<file path="config.mk">
export PLATFORM = ihp-sg13g2
export DESIGN_NAME = pkt_len_meas
export DESIGN_NICKNAME = d
export VERILOG_FILES = /design/src/rtl/pkt_len_meas.sv
export SDC_FILE = /design/constraint.sdc
export NUM_CORES = 1
export LEC_CHECK = 0
export ABC_AREA = 0
export CORE_MARGIN = 24
export CORE_UTILIZATION = 55
export CTS_CLUSTER_SIZE = 7
export DETAILED_ROUTE_END_ITERATION = 7
export DONT_BUFFER_PORTS = 1
export PLACE_DENSITY_LB_ADDON = 0.2
export SLEW_MARGIN = 5
export SYNTH_ARGS = -nofsm -noshare
export SYNTH_HDL_FRONTEND = slang
export SYNTH_SLANG_ARGS = --single-unit
</file>
<file path="constraint.sdc">
create_clock -name clk_i -period 1.3 [get_ports clk_i]
set_input_delay 0.26 -clock clk_i [delete_from_list [all_inputs] [get_ports clk_i]]
set_output_delay 0.26 -clock clk_i [all_outputs]
set_load 0.05 [all_outputs]
</file>
<file path="src/rtl/pkt_len_meas.sv">
// Packet length meter: counts bytes per stream packet, reports length and flow
// one cycle after eop, and flags/counts framing errors.
module pkt_len_meas #(
  parameter int A_WIDTH    = 3,
  parameter int DATA_BYTES = 8,
  parameter int EMPTY_W    = 3
) (
  input  logic               clk_i,
  input  logic               rst_n_i,
  input  logic               st_valid_i,
  input  logic               st_sop_i,
  input  logic               st_eop_i,
  input  logic [EMPTY_W-1:0] st_empty_i,
  input  logic [A_WIDTH-1:0] st_flow_num_i,
  output logic [A_WIDTH-1:0] rx_flow_num_o,
  output logic [15:0]        pkt_size_o,
  output logic               pkt_size_ena_o,
  output logic               err_o,
  output logic [15:0]        err_cnt_o
);

  typedef enum logic {
    IDLE,
    IN_PKT
  } state_t;

  localparam logic [16:0] FULL_BEAT = 17'(DATA_BYTES);

  state_t             state;
  logic [16:0]        acc;
  logic [A_WIDTH-1:0] flow_q;
  logic [1:0]         rst_sync;
  logic               rst_n;

  // NOTE: assertion is asynchronous, release is re-timed to clk_i so no flop
  // leaves reset on a different edge than its neighbours.
  always_ff @(posedge clk_i or negedge rst_n_i) begin
    if (!rst_n_i) rst_sync <= 2'b00;
    else          rst_sync <= {rst_sync[0], 1'b1};
  end
  assign rst_n = rst_sync[1];

  function automatic logic [15:0] sat16(input logic [16:0] v);
    return v[16] ? 16'hFFFF : v[15:0];
  endfunction

  // acc never exceeds 16'hFFFF, so these sums cannot wrap 17 bits.
  logic [16:0] eop_bytes;
  logic [16:0] mid_sum;
  logic [16:0] eop_sum;
  logic        err_evt;

  always_comb begin
    eop_bytes = FULL_BEAT - 17'(st_empty_i);
    mid_sum   = acc + FULL_BEAT;
    eop_sum   = acc + eop_bytes;
    err_evt   = st_valid_i &&
                (((state == IDLE) && !st_sop_i) || ((state == IN_PKT) && st_sop_i));
  end

  // NOTE: all state below uses non-blocking assignments so every register
  // samples pre-edge values, independent of statement order.
  always_ff @(posedge clk_i or negedge rst_n) begin
    if (!rst_n) begin
      state          <= IDLE;
      acc            <= '0;
      flow_q         <= '0;
      rx_flow_num_o  <= '0;
      pkt_size_o     <= '0;
      pkt_size_ena_o <= 1'b0;
      err_o          <= 1'b0;
      err_cnt_o      <= '0;
    end else begin
      pkt_size_ena_o <= 1'b0;
      err_o          <= err_evt;
      if (err_evt && (err_cnt_o != 16'hFFFF)) err_cnt_o <= err_cnt_o + 16'd1;

      if (st_valid_i) begin
        if (st_sop_i) begin
          // A sop in IN_PKT aborts the open packet; either way the beat starts anew.
          if (st_eop_i) begin
            pkt_size_o     <= sat16(eop_bytes);
            rx_flow_num_o  <= st_flow_num_i;
            pkt_size_ena_o <= 1'b1;
            acc            <= '0;
            state          <= IDLE;
          end else begin
            acc    <= FULL_BEAT;
            flow_q <= st_flow_num_i;
            state  <= IN_PKT;
          end
        end else if (state == IN_PKT) begin
          if (st_eop_i) begin
            pkt_size_o     <= sat16(eop_sum);
            rx_flow_num_o  <= flow_q;
            pkt_size_ena_o <= 1'b1;
            acc            <= '0;
            state          <= IDLE;
          end else begin
            acc <= {1'b0, sat16(mid_sum)};
          end
        end
      end
    end
  end

endmodule

</file>
==> results summary, run 1 <==
The final core utilization is between 60 and 70%. The average vias per placed instance came out at about 6.2. The top cell type's share of synthesized area is roughly 54%. The core region is about 8800 sq um. The highest layer touched by signal routing is Metal4. The synthesized design contains 57 register bits. The number of well taps came out at 0.

The startpoint identified for the worst hold timing path is st_valid_i. The first detailed-routing pass took 4 iterations. The number of slew-limit violations in the final report is 0. The CTS tree is built. The post-synthesis net count is ~310. The endpoint type of the worst setup path is a flop. The largest total area in the synthesized netlist belongs to sg13g2_dfrbpq_1. The number of maximum-capacitance constraint violations came out at 0. The share of post-route cells with drive strength above 1 came out at under 10%.

The total area of multi-input combinational cells is between 2000 and 2500 sq um. STA classifies the critical path startpoint as a flop. In the global route stage, overall resource usage came out at 6.54%. The buffers plus inverters on the worst setup path is 1.

For this run the aggregate overflow at the end of global routing stands at 0. The end of the worst register-to-register path is acc[13]. The run finished, with violations left. The power per cell area came out at 800 nW/um^2. Once detailed placement completed, the half-perimeter wirelength came to 7450 microns. The routability congestion estimate came out at 0.507. The final worst-path cycle share is 92.9%. The setup path with the least slack is of type reg -> reg. The final hold violation count is 0.

The worst max-slew margin expressed relative to the limit came out at between 80 and 90%. The slowest stage of the critical path is the sg13g2_dfrbpq_1 cell. The fill cell total of the finished layout is between 400 and 500. Setup repair after global routing could not meet its margin everywhere. The first global-routing pass estimated ~16,000 microns of wire. The TritonCTS buffer count came out at 17. The worst hold path terminates at state. The critical path's largest stage delay came out at 0.22 ns.

The I/O pin count is 48. The sequential cell area in the final layout is about 2800 sq um. Based on the critical path, the design can be clocked at up to around 830 MHz. The die boundary width came out at between 100 and 150 microns.

Clock tree synthesis selected as its root buffer the cell sg13g2_buf_4. Walking the worst path, the cells encountered are nand4_1 > buf_2 > or3_1 > nor2_2 > nand2_1 > a221oi_1. The number of antenna diodes came out at 0. The count of routing violations after the opening detailed-route iteration came out at 131. The reg-to-reg startpoint is acc[5]. The worst register-to-register path has a setup slack of 0.09 ns. The die covers about 21,000 sq um.

Once placement completed, the tool counted placed cells totaling approximately 340. The checks that failed: max-fanout violations. The share of synthesized area occupied by flip-flops and latches is approximately 54%.

The number of cells traversed by the worst hold path is 1. For this block, the via count after detailed routing is ~2,400. At the pin with the least slew margin, the transition time is around 0.3 ns. The worst hold margin is 0.0152 ns. Summed over all layers, the routed wires come to 9680 microns. Setup violations remaining at the end of the flow were counted as 0. The clock skew after layout is 0.00626 ns. The peak fanout along the critical path is 8. For this run, the number of Yosys warnings is 1. Dividing the detail-routed wire length by the instance count gives 25.6 microns. Dividing the synthesized area by the synthesized cell count gives 17.1 sq um. The non-filler instance count after layout came out at roughly 380. The synthesis-to-finish area growth is 16.2%. The deepest clock path buffer count is 2. The number of max-fanout violations in the final report is 1. By area the synthesized netlist is led by sg13g2_dfrbpq_1, sg13g2_o21ai_1, sg13g2_nand2_1. The synthesized area came out at slightly above 5000 sq um. The latest clock arrival within the worst-skew pair is roughly 0.33 ns. The number of global-route vias before repair is about 2,400. The net count of the finished layout is 376. The H-tree was split into 4 levels. The critical path data required time is ~1.5 ns.

The routed length on Metal2 came out at ~5400 microns. The total Metal3 wirelength after detailed routing is 3970 microns. The standby leakage power came out at 206 nW.

The initial antenna violation count is 0. The critical path startpoint is acc[5]. The number of I/O port buffers is 0. The floorplan step set the die height to approximately 140 microns. The instance count of the mapped netlist came out at ~300. The clock-pin slew reported for the worst setup and hold paths after clock tree synthesis came out at around 0.03 ns.

The min-delay analysis places its worst path in the category in -> reg. The total Metal4 wirelength after detailed routing is 350 microns. The final critical path time including I/O delays and setup came out at ~1.2 ns.

The worst reg-to-reg path cell count came out at 6. The initial standard-cell utilization of the core is about three fifths. The number of placement rows came out at 24. The top cell family by delay on the critical path is simple AND/OR/NAND/NOR gates.

The number of sinks driven by the clock tree is 57. The count of unresolved DRC violations after routing came out at 0. The post-detailed-route count of antenna-violating nets is 0. The maximum vdd drop came out at approximately 5700 uV. The data arrival time of the critical path came out at ~1.4 ns. Entering global routing, the biggest net connects 17 pins. Counting distinct cell types in the post-synthesis netlist gives 33.
==> state kept, by name (all words and copies together) (netlist names) <==
name and cells:
flow_q 3, state 1, err_o 1, pkt_size_ena_o 1
pkt_size_o 16, err_cnt_o 16, rx_flow_num_o 3, acc 14
rst_sync 2
==> metal layers <==
| layer | vias to the layer above | global-route usage [%] |
|---|---|---|
| Metal5 | - | 0 |
| Metal4 | 0 | 0 |
| Metal1 | 1236 | - |
| Metal3 | 60 | 9.99 |
| Metal2 | 1061 | 17.0 |
==> power by group <==
part | internal (mW) | switching (mW)
sequential | 2.61 | 0.159
combinational | 0.141 | 0.337
clock | 1.01 | 0.537
==> timing repair <==
action,4_1_cts,5_1_grt
endpoints found under the hold margin,0,3
gates resized for setup,0,5
setup buffers,0,3
endpoints found under the setup margin,0,13
hold buffers,0,2
==> worst max-delay path by stage <==
stage	end	slack [ns]	cells past startpoint
final	acc[13]	0.09	6
after floorplan	err_cnt_o[14]	0.01	5
after CTS	acc[13]	0.04	6
after detailed placement	err_cnt_o[14]	0.01	5
after global placement	err_cnt_o[14]	0.09	5
after global routing	acc[13]	-0.01	6
==> cell type report <==
class / instances / area share (%)
Inverter: 15 / 1.36
Tie cell: 1 / 0.121
Clock buffer: 25 / 7.51
Timing Repair Buffer: 55 / 7.15
Clock inverter: 7 / 0.636
Sequential cell: 57 / 46.7
Multi-Input combinational cell: 218 / 36.6
==> per-stage QoR <==
stage | cell area (sq um) | TNS [ns] | setup WS, ns | power (mW)
floorplan | 5160 | 0 | 0.0127 | 3.14
detailed placement | 5420 | 0 | 0.0111 | 3.27
finish | 5990 | 0 | 0.0918 | 4.80
global placement | 5420 | 0 | 0.0882 | 3.26
CTS | 5910 | 0 | 0.0400 | 4.83
global route | 5990 | -0.0197 | -0.0107 | 4.99
==> synth_stat cells (all sizes together) <==
master,count
or3,1
nand2,28
and2,13
or2,2
and3,4
o21ai,33
inv,15
mux2,8
nand4,11
nor3,19
nand3,10
a221oi,2
a22oi,8
nand3b,1
a21oi,20
buf,10
a21o,5
nor2,25
tiehi,1
nor4,2
dfrbpq,57
xor2,4
nor2b,5
or4,2
and4,2
nand2b,2
xnor2,11
==> layout by cell type, fill, tap and decap left out, types with 13 or more instances in the layout <==
cell type	n
sg13g2_dfrbpq_1	55
sg13g2_buf_1	55
sg13g2_o21ai_1	33
sg13g2_nand2_1	28
sg13g2_nor2_1	23
sg13g2_inv_1	22
sg13g2_a21oi_1	20
sg13g2_nor3_1	17
sg13g2_buf_8	16
sg13g2_and2_1	13
==> cells by family after synthesis <==
group	share of synthesized area, %
AOI/OAI and AO/OA	12.8
xor gates and xnor gates	4.22
buffers and inverters	3.66
DFF	54.1
muxes	2.81
other	0.141
and+or+nand+nor	22.2
No activity file was read; power rests on OpenSTA's default activity.
==> inputs of run 2 (changes only) <==
--- a/config.mk
+++ b/config.mk
@@ -11,7 +11,7 @@
 export CTS_CLUSTER_SIZE = 7
 export DETAILED_ROUTE_END_ITERATION = 7
 export DONT_BUFFER_PORTS = 1
-export PLACE_DENSITY_LB_ADDON = 0.2
+export PLACE_DENSITY_LB_ADDON = 0.1
 export SLEW_MARGIN = 5
 export SYNTH_ARGS = -nofsm -noshare
 export SYNTH_HDL_FRONTEND = slang
==> run 2 against run 1 <==
  * The run still ends with max-fanout violations unresolved
  * Core utilization is 0.39 points higher
  * Clock skew is 0.00082 ns lower
  * Worst setup slack worse by 0.014 ns
  * Die area stayed put
  * Critical endpoint unchanged
  * Largest power group unchanged
==> results summary, run 2 (synthesized netlist as in run 1, its figures left out) <==
Outcome: finished, violations left (unchanged). Failing checks: max-fanout violations (unchanged). The standard cell core area came out at 8750 sq um (unchanged). The initial antenna violation count is 0 (unchanged). The wire length of the first global-routing pass came to 16,000 microns (was 15,500 microns).

The endpoint type of the worst setup path is a flop (unchanged). The placed cell count was 345 (was 341). The achievable frequency was 818 MHz (was 828 MHz).

The number of max-fanout violations in the final report came out at 1 (unchanged). RSZ-0062 raised after global routing: true (unchanged). The CTS tree is built (unchanged). The number of vias after detailed routing came out at 2,440 (was 2,357). The post-placement worst setup slack is 0.0658 ns (was 0.0111 ns). The initial standard-cell utilization of the core came out at 58.9% (unchanged). The data arrival time of the critical path is 1.41 ns (was 1.40 ns). The final number of setup-violating endpoints is 0 (unchanged). The transition time at the pin with the least slew margin came out at 0.327 ns (was 0.301 ns). The vertical die dimension came to 145 microns (unchanged). The standby leakage power came out at 204 nW (was 206 nW). The number of I/O port buffers came out at 0 (unchanged). The HPWL after detailed placement is 7700 microns (was 7450 microns). The final critical path time including I/O delays and setup came out at 1.22 ns (was 1.21 ns). The startpoint kind of the worst setup timing path is a flop (unchanged). The worst hold margin came out at 0.0633 ns (was 0.0152 ns). The total Metal3 wirelength after detailed routing is 4080 microns (was 3970 microns). The clock-pin slew reported for the worst setup and hold paths after clock tree synthesis came out at 0.03 ns (about the same). Largest registers in the final layout: err_cnt_o: 16 flops, pkt_size_o: 16 flops, acc: 14 flops (unchanged).

Top library cells by usage in the layout, fill and taps aside: sg13g2_dfrbpq_1, sg13g2_buf_1, sg13g2_o21ai_1 (unchanged). The routed length on Metal2 is 5330 microns (was 5360 microns). The number of global-route vias before repair came to 2,443 (was 2,413). The setup TNS after final layout is 0 ns (unchanged).

The net count of the finished layout came out at 380 (was 376). The class of the most critical setup path is reg -> reg (unchanged). The number of slew-limit violations in the final report came out at 0 (unchanged). The count of unresolved DRC violations after routing is 0 (unchanged). The maximum vdd drop came out at 9890 uV (was 5720 uV).

The number of optimization iterations in the first detailed-route pass came to 4 (unchanged). The final hold violation count came out at 0 (unchanged). The detailed-route wire length per cell came to 25.7 microns (was 25.6 microns). The master cell of the clock root buffer is sg13g2_buf_4 (unchanged). The summed area of non-filler cells in the final layout came out at 6030 sq um (was 5990 sq um).

The total routed wirelength is 9830 microns (was 9680 microns). The routability congestion estimate came out at 0.500 (was 0.507). The number of placement rows came to 24 (unchanged).

The peak fanout along the critical path is 8 (unchanged). The area after detailed placement is 5460 sq um (was 5420 sq um). The clock skew after layout came out at 0.00544 ns (was 0.00626 ns). The number of maximum-capacitance constraint violations came out at 0 (unchanged). The total Metal4 wirelength after detailed routing is 409 microns (was 350 microns).

The total grt overflow was 0 (unchanged). The I/O pin count came out at 48 (unchanged). The number of sinks driven by the clock tree is 57 (unchanged).

The final core utilization is 68.9% (was 68.5%). The type of the tightest min-delay check is in -> reg (unchanged). The deepest clock path buffer count is 2 (unchanged). The final critical-path setup slack is 0.0782 ns (was 0.0918 ns). The power per cell area is 795 nW/um^2 (was 800 nW/um^2). The maximum number of pins on one net before global-route repair came to 17 (unchanged). The average vias per placed instance came to 6.39 (was 6.24). The synthesis-to-finish area growth came out at 16.8% (was 16.2%).

The total routing usage reported by global routing is 6.78% (was 6.54%). The fill cell total of the finished layout is 416 (was 417). The post-detailed-route count of antenna-violating nets came out at 0 (unchanged).

The non-filler instance count after layout is 382 (was 378). The latest clock arrival within the worst-skew pair came out at 0.33 ns (about the same). The final worst-path cycle share is 94.0% (was 92.9%). The worst max-slew margin expressed relative to the limit was 87.0% (was 88.0%). The count of routing violations after the opening detailed-route iteration came out at 178 (was 131). The area of the die came out at 21,000 sq um (unchanged). The critical path data required time came out at 1.49 ns (about the same). The number of well taps came out at 0 (unchanged).

The number of antenna diodes is 0 (unchanged). The total number of H-tree levels came out at 4 (unchanged). The die boundary width came out at 145 microns (unchanged). The TritonCTS buffer count came out at 17 (unchanged).

The share of post-route cells with drive strength above 1 was 8.38% (was 8.47%). The total power after layout was 4.79 mW (was 4.80 mW).
run 2: layer usage:
layer | GRT usage (%) | share of wire [%] | vias up
Metal5 | 0 | 0 | -
Metal4 | 0.0429 | 4.2 | 0
Metal3 | 10.4 | 42 | 69
Metal2 | 17.5 | 54 | 1115
Metal1 | - | - | 1256
run 2: path summary, 6_finish.rpt:
kind	from	end	slack, ns	cells past startpoint
min in group asynchronous	rst_sync[1]	pkt_size_o[0]	0.34	0
setup / recovery	acc[5]	acc[13]	0.08	6
setup reg to reg	acc[5]	acc[13]	0.08	6
hold / removal	st_flow_num_i[2]	flow_q[2]	0.06	1
hold reg to reg	rst_sync[0]	rst_sync[1]	0.19	0
max in group asynchronous	rst_sync[1]	acc[6]	0.53	2
run 2: worst max-delay path, cell delays in order, from the launching register on:
cell	delay, ns
sg13g2_dfrbpq_1	0.22
sg13g2_nand4_1	0.13
sg13g2_buf_2	0.14
sg13g2_or3_1	0.20
sg13g2_nor2_2	0.15
sg13g2_nand2_1	0.09
sg13g2_a221oi_1	0.15
run 2: where the power goes:
part	internal [mW]	switching (mW)
clock network	1.01	0.534
registers	2.61	0.155
logic	0.145	0.338
run 2: timing repair:
item	in CTS	in global routing
setup endpoints to repair	0	10
hold buffers	0	3
setup buffers	0	2
hold endpoints to repair	0	3
resized for setup	0	2
run 2: area by class of cell:
cell class                 instances  area [sq um]  share of cell area, %
clock inverter                     7          38.1                  0.632
tie                                1          7.26                  0.120
clock buffer                      25           450                   7.47
sequential                        57          2790                   46.4
inverter                          15          81.6                   1.35
timing repair buffer              59           475                   7.89
multi-input combinational        218          2180                   36.2
==> inputs of run 3 (changes only) <==
--- a/config.mk
+++ b/config.mk
@@ -7,11 +7,11 @@
 export LEC_CHECK = 0
 export ABC_AREA = 0
 export CORE_MARGIN = 24
-export CORE_UTILIZATION = 55
+export CORE_UTILIZATION = 40
 export CTS_CLUSTER_SIZE = 7
 export DETAILED_ROUTE_END_ITERATION = 7
 export DONT_BUFFER_PORTS = 1
-export PLACE_DENSITY_LB_ADDON = 0.1
+export PLACE_DENSITY = 0.68
 export SLEW_MARGIN = 5
 export SYNTH_ARGS = -nofsm -noshare
 export SYNTH_HDL_FRONTEND = slang
==> run 3 against run 2 <==
  * The flow still finishes with violations (max-fanout violations)
  * Non-clock buffer count increased by 3
  * Routed wire length increased by 6.0%
  * Fmax decreased by 0.51%
  * Worst setup slack got worse by 0.0062 ns
  * Clock power about the same
  * Sequential share of layout area decreased by 0.14 points
  * Final area increased by 0.30%
  * Register-to-register slack about the same
  * Combinational power increased by 5.4%
  * Via count decreased by 0.12%
  * Core utilization decreased by 20 points
  * Largest cell class unchanged
  * Largest power group unchanged
==> results summary, run 3 (synthesized netlist as in run 1, its figures left out) <==
Outcome: finished, violations left (unchanged). Failing checks: max-fanout violations (unchanged). The maximum vdd drop is 7960 uV (was 9890 uV). The detailed-route wire length per cell is 27.0 microns (was 25.7 microns). Worst-path cell chain: xor2_1 > or4_1 > nor2_1 > nand4_1 > xnor2_1 (was nand4_1 > buf_2 > or3_1 > nor2_2 > nand2_1 > a221oi_1). The number of placement rows came out at 29 (was 24). The power per cell area came out at 799 nW/um^2 (was 795 nW/um^2). The final critical path time including I/O delays and setup came out at 1.23 ns (was 1.22 ns). The clock-pin slew reported for the worst setup and hold paths after clock tree synthesis came to 0.03 ns (about the same). The relative contribution of combinational cells to total power came out at 10.5% (was 10.1%).

The number of maximum-capacitance constraint violations came out at 0 (unchanged). The routability congestion estimate is 0.513 (was 0.500). The buffers plus inverters on the worst setup path is 0 (was 1). The number of vias after detailed routing is 2,437 (was 2,440). The total routing usage reported by global routing came out at 5.58% (was 6.78%). The maximum number of pins on one net before global-route repair is 17 (unchanged). The total number of H-tree levels came out at 4 (unchanged).

The startpoint kind of the worst setup timing path is a flop (unchanged). The worst max-slew margin expressed relative to the limit came out at 84.2% (was 87.0%). The slowest library cell on the worst path is sg13g2_or4_1 (was sg13g2_dfrbpq_1). The share of total power in the clock network is 32.3% (was 32.2%). The end of the worst register-to-register path is err_cnt_o[13] (was acc[13]).

Top library cells by usage in the layout, fill and taps aside: sg13g2_buf_1, sg13g2_dfrbpq_1, sg13g2_o21ai_1 (was sg13g2_dfrbpq_1, sg13g2_buf_1, sg13g2_o21ai_1). The deepest clock path buffer count was 2 (unchanged). The worst reg-to-reg path cell count is 5 (was 6). The routed length on Metal2 is 5360 microns (was 5330 microns).

The reg-to-reg startpoint is state (was acc[5]). The clock skew after layout is 0.00489 ns (was 0.00544 ns). The wire length of the first global-routing pass came out at 16,100 microns (was 16,000 microns). The final worst-path cycle share came to 94.5% (was 94.0%). The number of sinks driven by the clock tree came to 57 (unchanged). The total Metal4 wirelength after detailed routing came out at 300 microns (was 409 microns). The initial standard-cell utilization of the core came out at 41.5% (was 58.9%). The slack of the worst reg-to-reg path came out at 0.07 ns (was 0.08 ns).

The final core utilization is 48.7% (was 68.9%). The number of well taps is 0 (unchanged). The number of global-route vias before repair is 2,443 (unchanged). The total routed wirelength came out at 10,400 microns (was 9830 microns). The sequential power share came out at 57.2% (was 57.7%). The number of slew-limit violations in the final report came out at 0 (unchanged). The average vias per placed instance came out at 6.33 (was 6.39). The die boundary width is 162 microns (was 145 microns). The final hold violation count came out at 0 (unchanged).

The data arrival time of the critical path came out at 1.43 ns (was 1.41 ns). The setup TNS after final layout was 0 ns (unchanged). The final number of setup-violating endpoints came out at 0 (unchanged). The critical path's largest stage delay came out at 0.26 ns (was 0.22 ns). The class of the most critical setup path is reg -> reg (unchanged). The type of the tightest min-delay check was in -> reg (unchanged). The number of I/O port buffers is 0 (unchanged). The synthesis-to-finish area growth is 17.2% (was 16.8%). The critical hold path startpoint is st_flow_num_i[0] (was st_flow_num_i[2]). The CTS tree is built (unchanged). The count of unresolved DRC violations after routing came out at 0 (unchanged).

The HPWL after detailed placement came to 7930 microns (was 7700 microns). The net count of the finished layout came to 383 (was 380). The worst-case hold path end point is flow_q[0] (was flow_q[2]).

The master cell of the clock root buffer is sg13g2_buf_4 (unchanged). The total grt overflow is 0 (unchanged). The transition time at the pin with the least slew margin came out at 0.397 ns (was 0.327 ns). The total Metal3 wirelength after detailed routing came out at 4750 microns (was 4080 microns).

The post-detailed-route count of antenna-violating nets was 0 (unchanged). The number of max-fanout violations in the final report is 1 (unchanged). The share of post-route cells with drive strength above 1 is 7.53% (was 8.38%). The critical path data required time is 1.51 ns (was 1.49 ns). The area of the die came out at 26,100 sq um (was 21,000 sq um). The number of antenna diodes came to 0 (unchanged). Largest registers in the final layout: err_cnt_o: 16 flops, pkt_size_o: 16 flops, acc: 14 flops (unchanged). The TritonCTS buffer count is 17 (unchanged). The number of optimization iterations in the first detailed-route pass was 4 (unchanged). The standard cell core area came to 12,400 sq um (was 8750 sq um). The peak fanout along the critical path came out at 5 (was 8).

The number of cells traversed by the worst hold path came out at 1 (unchanged). The I/O pin count came out at 48 (unchanged). The initial antenna violation count came out at 0 (unchanged). The design internal power came out at 3.77 mW (was 3.76 mW).

The achievable frequency is 814 MHz (was 818 MHz). The switching power of the nets came to 1.06 mW (was 1.03 mW). The vertical die dimension is 162 microns (was 145 microns).

The top cell family by delay on the critical path is simple AND/OR/NAND/NOR gates (unchanged). The highest layer used for signal routing is Metal4 (unchanged). The latest clock arrival within the worst-skew pair is 0.33 ns (about the same). The standby leakage power came out at 424 nW (was 204 nW). The switching part of the total came out at 22.0% (was 21.4%). The count of routing violations after the opening detailed-route iteration was 101 (was 178).

The leading cell type in the layout, fill and taps excluded is sg13g2_buf_1. The endpoint type of the worst setup path was a flop (unchanged).
[run 3: changes by cell type in the layout (fill, tap and decap cells not counted)]
cell,previous run,this run
sg13g2_nor2_1,23,24
sg13g2_nor4_1,1,0
sg13g2_buf_4,2,1
sg13g2_buf_2,7,5
sg13g2_buf_1,56,62
sg13g2_nor2_2,2,1
sg13g2_nor4_2,1,2
[run 3: repair_timing]
item,CTS,global route
hold buffers,2,1
endpoints found under the hold margin,1,2
setup buffers,0,7
setup endpoints to repair,0,23
resized for setup,0,4
[run 3: how the worst max path moves through the flow]
stage / depth (start not counted) / startpoint / endpoint / slack (ns)
3_5_place_dp: 6 / acc[5] / acc[4] / 0.04
4_1_cts: 6 / acc[3] / acc[6] / 0.008
5_1_grt: 8 / acc[3] / pkt_size_o[9] / -0.003
2_1_floorplan: 5 / err_cnt_o[1] / err_cnt_o[14] / 0.01
3_3_place_gp: 5 / st_empty_i[0] / pkt_size_o[13] / 0.03
6_report: 5 / state / err_cnt_o[13] / 0.07
[run 3: power groups by stage]
stage               Sequential [mW]  Combinational (mW)  Clock (mW)
floorplan                      2.96               0.179           0
global placement               2.78               0.483           0
detailed placement             2.79               0.496           0
CTS                            2.77               0.507        1.58
global route                   2.78               0.556        1.67
finish                         2.76               0.509        1.56
[run 3: worst register-to-register path: stages, from the launching register on]
cell	delay, ns
sg13g2_dfrbpq_1	0.23
sg13g2_xor2_1	0.13
sg13g2_or4_1	0.26
sg13g2_nor2_1	0.18
sg13g2_nand4_1	0.19
sg13g2_xnor2_1	0.13
[run 3: metrics by stage]
step	cells	setup slack, ns	hold WS, ns	power (mW)	area (sq um)
finish	385	0.0720	0.0546	4.83	6050
detailed placement	343	0.0363	0.188	3.29	5430
CTS	377	0.00772	0.00937	4.86	5950
global route	385	-0.00287	0.0298	5.00	6050
global placement	343	0.0258	0.186	3.27	5430
floorplan	301	0.0127	0.184	3.14	5160
[run 3: layout make-up]
type | instances | area (sq um)
fillers | 738 | 6370
flip-flops and latches | 57 | 2790
multi-input cells | 218 | 2190
repair buffers | 62 | 486
clock buffers | 25 | 450
inverters | 15 | 81.6
clock inverters | 7 | 38.1
tie cells | 1 | 7.26
[run 3: layer usage]
| metal | vias up | global-route usage (%) |
|---|---|---|
| Metal1 | 1255 | - |
| Metal2 | 1127 | 13.5 |
| Metal3 | 55 | 9.16 |
| Metal4 | 0 | 0.173 |
| Metal5 | - | 0 |
